===== src/rtl/rr_arbiter_4.sv =====
// Four-requester round-robin arbiter with registered one-hot grant and a hold-time limit.
// Define ARB_LOCK_EN to add a 'lock' input that suppresses the hold-limit release.
module rr_arbiter_4 #(
  parameter int MAX_HOLD = 8,
  parameter int CNT_W    = $clog2(MAX_HOLD + 1)
) (
  input  logic       clk,
  input  logic       rst,
  input  logic       en,
`ifdef ARB_LOCK_EN
  input  logic       lock,
`endif
  input  logic [3:0] req,
  output logic [3:0] gnt,
  output logic [1:0] gnt_idx,
  output logic       gnt_valid,
  output logic       expired
);

  typedef enum logic {IDLE, GRANT} state_t;

  state_t           state, state_nxt;
  logic [1:0]       last, last_nxt;
  logic [CNT_W-1:0] hold_cnt, hold_nxt;
  logic [3:0]       gnt_nxt;
  logic [1:0]       idx_nxt;
  logic             valid_nxt, expired_nxt;
  logic [1:0]       win_idx, cand;
  logic             win_found;
  logic             lock_active;
  logic             hold_at_max;
  logic             others_req;

`ifdef ARB_LOCK_EN
  assign lock_active = lock;
`else
  assign lock_active = 1'b0;
`endif

  assign hold_at_max = (hold_cnt == CNT_W'(MAX_HOLD));
  assign others_req  = |(req & ~gnt);

  // Rotating priority scan starting just after the previous owner.
  always_comb begin
    win_idx   = last;
    win_found = 1'b0;
    cand      = last;
    for (int k = 1; k <= 4; k++) begin
      cand = 2'(int'(last) + k);
      if (!win_found && req[cand]) begin
        win_found = 1'b1;
        win_idx   = cand;
      end
    end
  end

  always_comb begin
    state_nxt   = state;
    gnt_nxt     = gnt;
    idx_nxt     = gnt_idx;
    valid_nxt   = gnt_valid;
    expired_nxt = 1'b0;
    last_nxt    = last;
    hold_nxt    = hold_cnt;
    case (state)
      IDLE: begin
        if (en && win_found) begin
          state_nxt = GRANT;
          gnt_nxt   = 4'(4'b0001 << win_idx);
          idx_nxt   = win_idx;
          valid_nxt = 1'b1;
          last_nxt  = win_idx;
          hold_nxt  = CNT_W'(1);
        end else begin
          gnt_nxt   = 4'b0000;
          valid_nxt = 1'b0;
        end
      end
      GRANT: begin
        if (!en || !req[gnt_idx]) begin
          state_nxt = IDLE;
          gnt_nxt   = 4'b0000;
          valid_nxt = 1'b0;
          hold_nxt  = '0;
        end else if (hold_at_max && others_req && !lock_active) begin
          state_nxt   = IDLE;
          gnt_nxt     = 4'b0000;
          valid_nxt   = 1'b0;
          expired_nxt = 1'b1;
          hold_nxt    = '0;
        end else if (!hold_at_max) begin
          hold_nxt = hold_cnt + CNT_W'(1);
        end
      end
      default: begin
        state_nxt = IDLE;
        gnt_nxt   = 4'b0000;
        valid_nxt = 1'b0;
      end
    endcase
  end

  // Last is reset to 3 so requester 0 wins the first arbitration.
  always_ff @(posedge clk or posedge rst) begin
    if (rst) begin
      state     <= IDLE;
      gnt       <= 4'b0000;
      gnt_idx   <= 2'd0;
      gnt_valid <= 1'b0;
      expired   <= 1'b0;
      last      <= 2'd3;
      hold_cnt  <= '0;
    end else begin
      state     <= state_nxt;
      gnt       <= gnt_nxt;
      gnt_idx   <= idx_nxt;
      gnt_valid <= valid_nxt;
      expired   <= expired_nxt;
      last      <= last_nxt;
      hold_cnt  <= hold_nxt;
    end
  end

endmodule


===== config.mk =====
export PLATFORM = asap7
export DESIGN_NAME = rr_arbiter_4
export DESIGN_NICKNAME = d
export VERILOG_FILES = /design/src/rtl/rr_arbiter_4.sv
export SDC_FILE = /design/constraint.sdc
export NUM_CORES = 1
export LEC_CHECK = 0
export BUFFER_PORTS_ARGS = -buffer_cell BUFx2_ASAP7_75t_R
export CORE_ASPECT_RATIO = 1.4
export CORE_MARGIN = 2
export CORE_UTILIZATION = 40
export CORNER = BC
export DETAILED_ROUTE_END_ITERATION = 12
export SLEW_MARGIN = 5
export SYNTH_ARGS = -nofsm -noshare
export SYNTH_HDL_FRONTEND = slang
export SYNTH_SLANG_ARGS = --single-unit
export TNS_END_PERCENT = 10

===== constraint.sdc =====
# times in ps, capacitances in fF
create_clock -name clk -period 190 [get_ports clk]
set_input_delay 19 -clock clk [delete_from_list [all_inputs] [get_ports clk]]
set_output_delay 19 -clock clk [all_outputs]
set_load 1 [all_outputs]

# Yosys cells after proc, flatten, opt, wreduce, memory -nomap -nowiden
# Index checks and enable logic that the tools add are counted.
dict set report totals {
  rom_bits 0
  mem_bits_rw 0
  mem_count 0
  word_cells 76
  reg_bits 15
  latchBits 0
  input_bits 7
  out_inout_bits 8
}
dict set report op_classes {
  order_cmp 5
  shifts 1
  n_div 0
  add_sub_neg 5
  eq_ne 4
  bitwise 3
  n_mul 0
  muxes 37
  n_reduce_logical 14
}
# op count
set ops {}
lappend ops {{4-bit 2-to-1 mux} 7}
lappend ops {{1-bit 2-to-1 mux} 17}
lappend ops {{4-bit case mux with 2 select lines} 2}
lappend ops {{2-bit by 3-bit < comparator with 1-bit output (second input constant)} 5}
lappend ops {{1-bit binary-select mux with 2-bit select} 5}
lappend ops {{2-bit 2-to-1 mux} 4}
lappend ops {{1-bit logical AND} 5}
lappend ops {{1-bit zero test} 5}
lappend ops {{2-bit by 1-bit adder with 2-bit output (second input constant)} 2}
lappend ops {{2-bit adder (second input constant)} 2}
lappend ops {{4-bit by 1-bit adder with 4-bit output (second input constant)} 1}
lappend ops {{4-bit AND} 1}
lappend ops {{4-bit == test (second input constant)} 1}
lappend ops {{4-bit by 2-bit != test with 1-bit output (second input constant)} 1}
lappend ops {{4-bit NOT} 1}
lappend ops {{1-bit case mux with 2 select lines} 2}
lappend ops {{2-bit AND reduction} 2}
lappend ops {{4-bit OR reduction} 1}
lappend ops {{1-bit by 2-bit left shift with 4-bit output (first input constant)} 1}
lappend ops {{3-bit by 1-bit != test with 1-bit output (second input constant)} 1}
lappend ops {{2-bit != test (second input constant)} 1}
lappend ops {{1-bit logical OR} 1}
lappend ops {{1-bit NOT} 1}

# Longest topological paths before layout
dict set report logic_depth {
  ltp_word 16
  mapped_depth 6
  mapped_depth_nobuf 5
}

# Worst setup path before layout
# OpenSTA, ideal clock, no wires.
dict set report synth_path {
  path_type {reg-to-reg}
  start {register gnt_idx[0]}
  end {register gnt[0]}
  setup_slack_ps 29.8
  synth_period_minus_slack_ps 160.2
  setup_ps 5.8
  n_path_buf 0
  arrival_time_ps 154.4
  stages_incl_launch_ff 6
  path_cell_list {DFFASRHQNx1 -> AND2x2 -> AO21x1 -> AO22x2 -> AND2x4 -> AO32x2}
}
dict set report synth_between {
  elab_chain_len 6
  word_cells_on_any_way 7
}
# element line_no
set synth_rtl {}
lappend synth_rtl {{start, declared} 15} ;# output logic [1:0] gnt_idx,
lappend synth_rtl {{start signal, assigned} 116} ;# gnt_idx <= idx_nxt;
lappend synth_rtl {{1-bit binary-select mux with 2-bit select *} 80} ;# if (!en || !req[gnt_idx]) begin
lappend synth_rtl {{1-bit 2-to-1 mux (not written as such) *} 80}
lappend synth_rtl {{1-bit zero test *} 80}
lappend synth_rtl {{1-bit logical OR *} 80}
lappend synth_rtl {{4-bit 2-to-1 mux} 80}
lappend synth_rtl {{4-bit case mux with 2 select lines} 65} ;# case (state)
lappend synth_rtl {{end signal, assigned} 115} ;# gnt <= gnt_nxt;
lappend synth_rtl {{end, declared} 14} ;# output logic [3:0] gnt,
# Mark *: on every way between the ends. The rest lies on a longest branch, timed or not. The select of a mux whose other input is x is not followed.
# A chain may end at the register's enable or synchronous reset.

# Worst setup path after layout
dict set report layout_path {
  start {register last[1]}
  end {register gnt[0]}
}
dict set report layout_between {
  elab_chain_len 16
  word_cells_on_any_way 30
}
# element line_no
set layout_rtl {}
lappend layout_rtl {{start, declared} 23} ;# logic [1:0] last, last_nxt;
lappend layout_rtl {{start signal, assigned} 119} ;# last <= last_nxt;
lappend layout_rtl {{2-bit by 1-bit adder with 2-bit output} 49} ;# cand = 2'(int'(last) + k);
lappend layout_rtl {{1-bit binary-select mux with 2-bit select} 50} ;# if (!win_found && req[cand]) begin
lappend layout_rtl {{1-bit 2-to-1 mux (not written as such)} 50}
lappend layout_rtl {{1-bit 2-to-1 mux} 50}
lappend layout_rtl {{1-bit zero test} 50}
lappend layout_rtl {{1-bit logical AND} 50}
lappend layout_rtl {{1-bit 2-to-1 mux} 50}
lappend layout_rtl {{1-bit zero test} 50}
lappend layout_rtl {{1-bit logical AND} 50}
lappend layout_rtl {{1-bit 2-to-1 mux} 50}
lappend layout_rtl {{1-bit zero test} 50}
lappend layout_rtl {{1-bit logical AND} 50}
lappend layout_rtl {{2-bit 2-to-1 mux or 1-bit 2-to-1 mux (tied branches)} 50}
lappend layout_rtl {{1-bit by 2-bit left shift with 4-bit output or 1-bit logical AND (tied branches)} {69, 67}}
lappend layout_rtl {{4-bit 2-to-1 mux *} 67} ;# if (en && win_found) begin
lappend layout_rtl {{4-bit case mux with 2 select lines *} 65}
# Marks and branches as above.

==> results summary <==
The startpoint of the most critical register-to-register path is last[1]$_DFFE_PP1P_. The layout-stage area growth over the synthesis result came out at 24.7%. The maximum clock frequency is 5670 MHz. The floorplan has 24 rows.

The number of sinks handled by clock tree synthesis is 15. The total length of routed M3 wires came out at 153 um. The number of buffers on the longest clock path came out at 2. The cell area reported after detailed placement is 15.5 um2. The number of remaining DRC errors is 0.

The data required time of the critical path came out at 210 ps. The largest fanout of any net on the critical path came out at 8. The number of antenna diodes came out at 0. The worst hold path class is input port to asynchronous set/reset pin.

The post-route netlist has 28.7% of its cells at a drive strength greater than 1. In this run the tightest slew margin relative to its limit is 68.9%. Timing analysis after detailed placement gives a worst setup slack of 17.2 ps. The max-slew violation total from the final report came out at 0. Summed over all failing endpoints, the final setup total negative slack is 0 ps. The count of cells in the finished layout, fillers not included, comes to 170.

The worst-margin pin slew came out at 99.6 ps. The clock period could shrink to 176 ps. The number of search-and-repair iterations in the first detailed-routing pass is 3. The post-detailed-route count of antenna-violating nets came out at 0. The run finished with clean final reports.

The number of global-route vias before repair came out at 937. The vertical die dimension came out at 10.6 um. Setup repair after global routing left no endpoint under its margin. The number of hold buffers added after CTS was 0. The count of endpoints failing hold in the final timing report came out at 0.

The wire length the detailed router placed on M2 is 96 um. The clock transition at the registers of the reported paths is 21 ps. The placer's final routability congestion estimate came out at 0.513.

In the final design database the tool counted 130 nets. For this configuration, the core starts out at a cell density of 42.0%. The aggregate global routing overflow came out at 0.

The via density per instance came out at 5.46. The critical path is of the flip-flop to flip-flop type. The synthesis-stage register bit count came out at 15.

The count of warnings emitted by yosys is 1. The CTS buffer count is 3. The first-pass GRT wire length came out at 441 um. The overall track demand over capacity in global routing came out at 3.73%. In the finished design, the share of the clock period the worst path needs comes to 92.9%. The arrival time of data at the critical path endpoint is 196 ps. The number of H-tree branching levels came out at 1. The mean instance size in the synthesized netlist is 0.139 um2. After detailed routing, the average wire length per cell comes to 1.62 um. Setup slack on the critical path of the routed design comes to 13.5 ps.

15 I/O pins were placed. TritonCTS built the clock tree. Post-CTS timing repair inserted 0 buffers for setup. The synthesized netlist contains 26 unique library cells. In the detailed route, the total length drawn on M4 is 14 um. The die covers 93.1 um2. The final standard cell utilization of the core came out at 52.3%. The HPWL after detailed placement is 214 um. The final-report setup violation count is 0. The root buffer selected by CTS is BUFx2_ASAP7_75t_R. The area of the mapped netlist came out at 12.6 um2. The overall routed net length came out at 275 um.

The launch point of the worst path is last[1]$_DFFE_PP1P_. The maximum number of pins on one net before global-route repair is 16. The count of vias placed by the detailed router is 928. The clock tree skew after final layout came out at 2.14 ps.

In this run, the number of DRC markers left after iteration 0 of detailed routing was 27. The insertion delay to the later sink of the worst-skew pair came out at 32 ps. Counting tap cells, the placed design contains a total of 166 instances. The count of buffers from port buffering is 14. In this run the power density over the cells is 29,900 nW/um2. The sequential cell area fraction in the yosys report is 45.0%. Across the VDD grid, the largest voltage drop is 5410 uV. STA classifies the critical path endpoint as a flip-flop.

The die boundary width is 8.75 um. The max-cap violation count came out at 0. The cell leakage power is 6.92 nW. After clock tree synthesis, the repair step resized 0 gates.

The cell count after synthesis came out at 91. STA classifies the critical path startpoint as a flip-flop. After floorplanning, the core was sized to cover 30.1 um2. The summed area of non-filler cells in the final layout came out at 15.7 um2.
## metrics by stage
step                hold slack [ps]  total power [mW]
global placement               40.6             0.404
detailed placement             40.8             0.407
CTS                            6.75             0.473
floorplan                      25.4             0.366
global route                   7.31             0.489
finish                         6.31             0.471
## worst max-delay path, cell delays in order (launching register included)
cell                     delay, ps
DFFASRHQNx1_ASAP7_75t_R         64
NAND2x1_ASAP7_75t_R             18
OA21x2_ASAP7_75t_R              17
OA211x2_ASAP7_75t_R             24
AND2x4_ASAP7_75t_R              18
AO32x2_ASAP7_75t_R              21
## synthesized netlist by cell type
cell type,number,share of area (%)
OAI21x1_ASAP7_75t_R,3,2.8
OAI22x1_ASAP7_75t_R,1,1.2
INVx1_ASAP7_75t_R,15,5.2
AND2x2_ASAP7_75t_R,2,1.4
AO221x1_ASAP7_75t_R,3,3.5
NAND2x1_ASAP7_75t_R,6,4.2
AO32x2_ASAP7_75t_R,2,2.1
INVx2_ASAP7_75t_R,2,0.92
AND3x1_ASAP7_75t_R,7,4.8
OA211x2_ASAP7_75t_R,1,0.92
AO22x1_ASAP7_75t_R,1,1.0
TIEHIx1_ASAP7_75t_R,1,0.35
AND4x1_ASAP7_75t_R,2,1.6
OA21x2_ASAP7_75t_R,2,1.6
AO221x2_ASAP7_75t_R,1,1.3
AND3x2_ASAP7_75t_R,1,0.81
NOR2x1_ASAP7_75t_R,3,2.1
DFFASRHQNx1_ASAP7_75t_R,15,45
AND2x4_ASAP7_75t_R,2,2.3
AOI21x1_ASAP7_75t_R,4,3.7
OR3x1_ASAP7_75t_R,4,2.8
AO22x2_ASAP7_75t_R,1,1.2
AO21x1_ASAP7_75t_R,7,4.8
OR4x1_ASAP7_75t_R,1,0.81
BUFx6f_ASAP7_75t_R,2,2.3
OR2x2_ASAP7_75t_R,2,1.4
## cells in the final DEF, fill, tap and decap left out, types with 3 or more instances in the layout
| master | count |
|---|---|
| BUFx2_ASAP7_75t_R | 18 |
| NOR2x1_ASAP7_75t_R | 3 |
| AO21x1_ASAP7_75t_R | 7 |
| OR3x1_ASAP7_75t_R | 4 |
| TIEHIx1_ASAP7_75t_R | 15 |
| AND3x1_ASAP7_75t_R | 7 |
| DFFASRHQNx1_ASAP7_75t_R | 15 |
| AOI21x1_ASAP7_75t_R | 4 |
| NAND2x1_ASAP7_75t_R | 6 |
| INVx1_ASAP7_75t_R | 15 |
| AO221x1_ASAP7_75t_R | 3 |
| OAI21x1_ASAP7_75t_R | 3 |
## per-layer routing
metal  vias up  track usage (%)  share of wire [%]
M7           -                0                  0
M2         522             6.49                 35
M4          13             1.26                5.1
M1         359                -                  -
M3          34             8.52                 56
M6           0                0                  0
M5           0             1.68                4.0
## layout make-up
type / count / area [um2]
Fill cell: 178 / 14.3
Tie cell: 15 / 0.656
Sequential cell: 15 / 5.69
Multi-Input combinational cell: 56 / 5.83
Inverter: 17 / 0.773
Timing Repair Buffer: 15 / 1.11
Clock buffer: 4 / 0.292
Tap cell: 48 / 1.40
## sequential cells by signal, indices dropped and copies added (netlist names)
signal     count
expired        1
gnt            4
gnt_idx        2
gnt_valid      1
hold_cnt       4
last           2
state          1
## path summary, 6_finish.rpt
path / slack, ps / endpoint / depth (start not counted)
worst max-delay path: 14 / gnt[0]$_DFFE_PP0P_ / 5
worst min register to register: 41 / gnt[1]$_DFFE_PP0P_ / 1
worst max register to register: 14 / gnt[0]$_DFFE_PP0P_ / 5
worst min-delay path: 6 / gnt[2]$_DFFE_PP0P_ / 2
max in group asynchronous: 141 / last[1]$_DFFE_PP1P_ / 2
min in group clk: 19 / hold_cnt[3]$_DFFE_PP0P_ / 3
## power breakdown
part	internal [mW]	leakage [nW]	switching (mW)
logic	0.101	5.11	0.109
clock network	0.0281	0.174	0.0408
registers	0.147	1.64	0.0453
total	0.276	6.92	0.195
## cells by family after synthesis
family | Yosys count | synth area share, %
compound gates | 26 | 24.0
buf+inv | 19 | 8.43
flops | 15 | 45.0
other cells | 1 | 0.346
simple gates | 30 | 22.2
(Power assumes the default switching activity.)
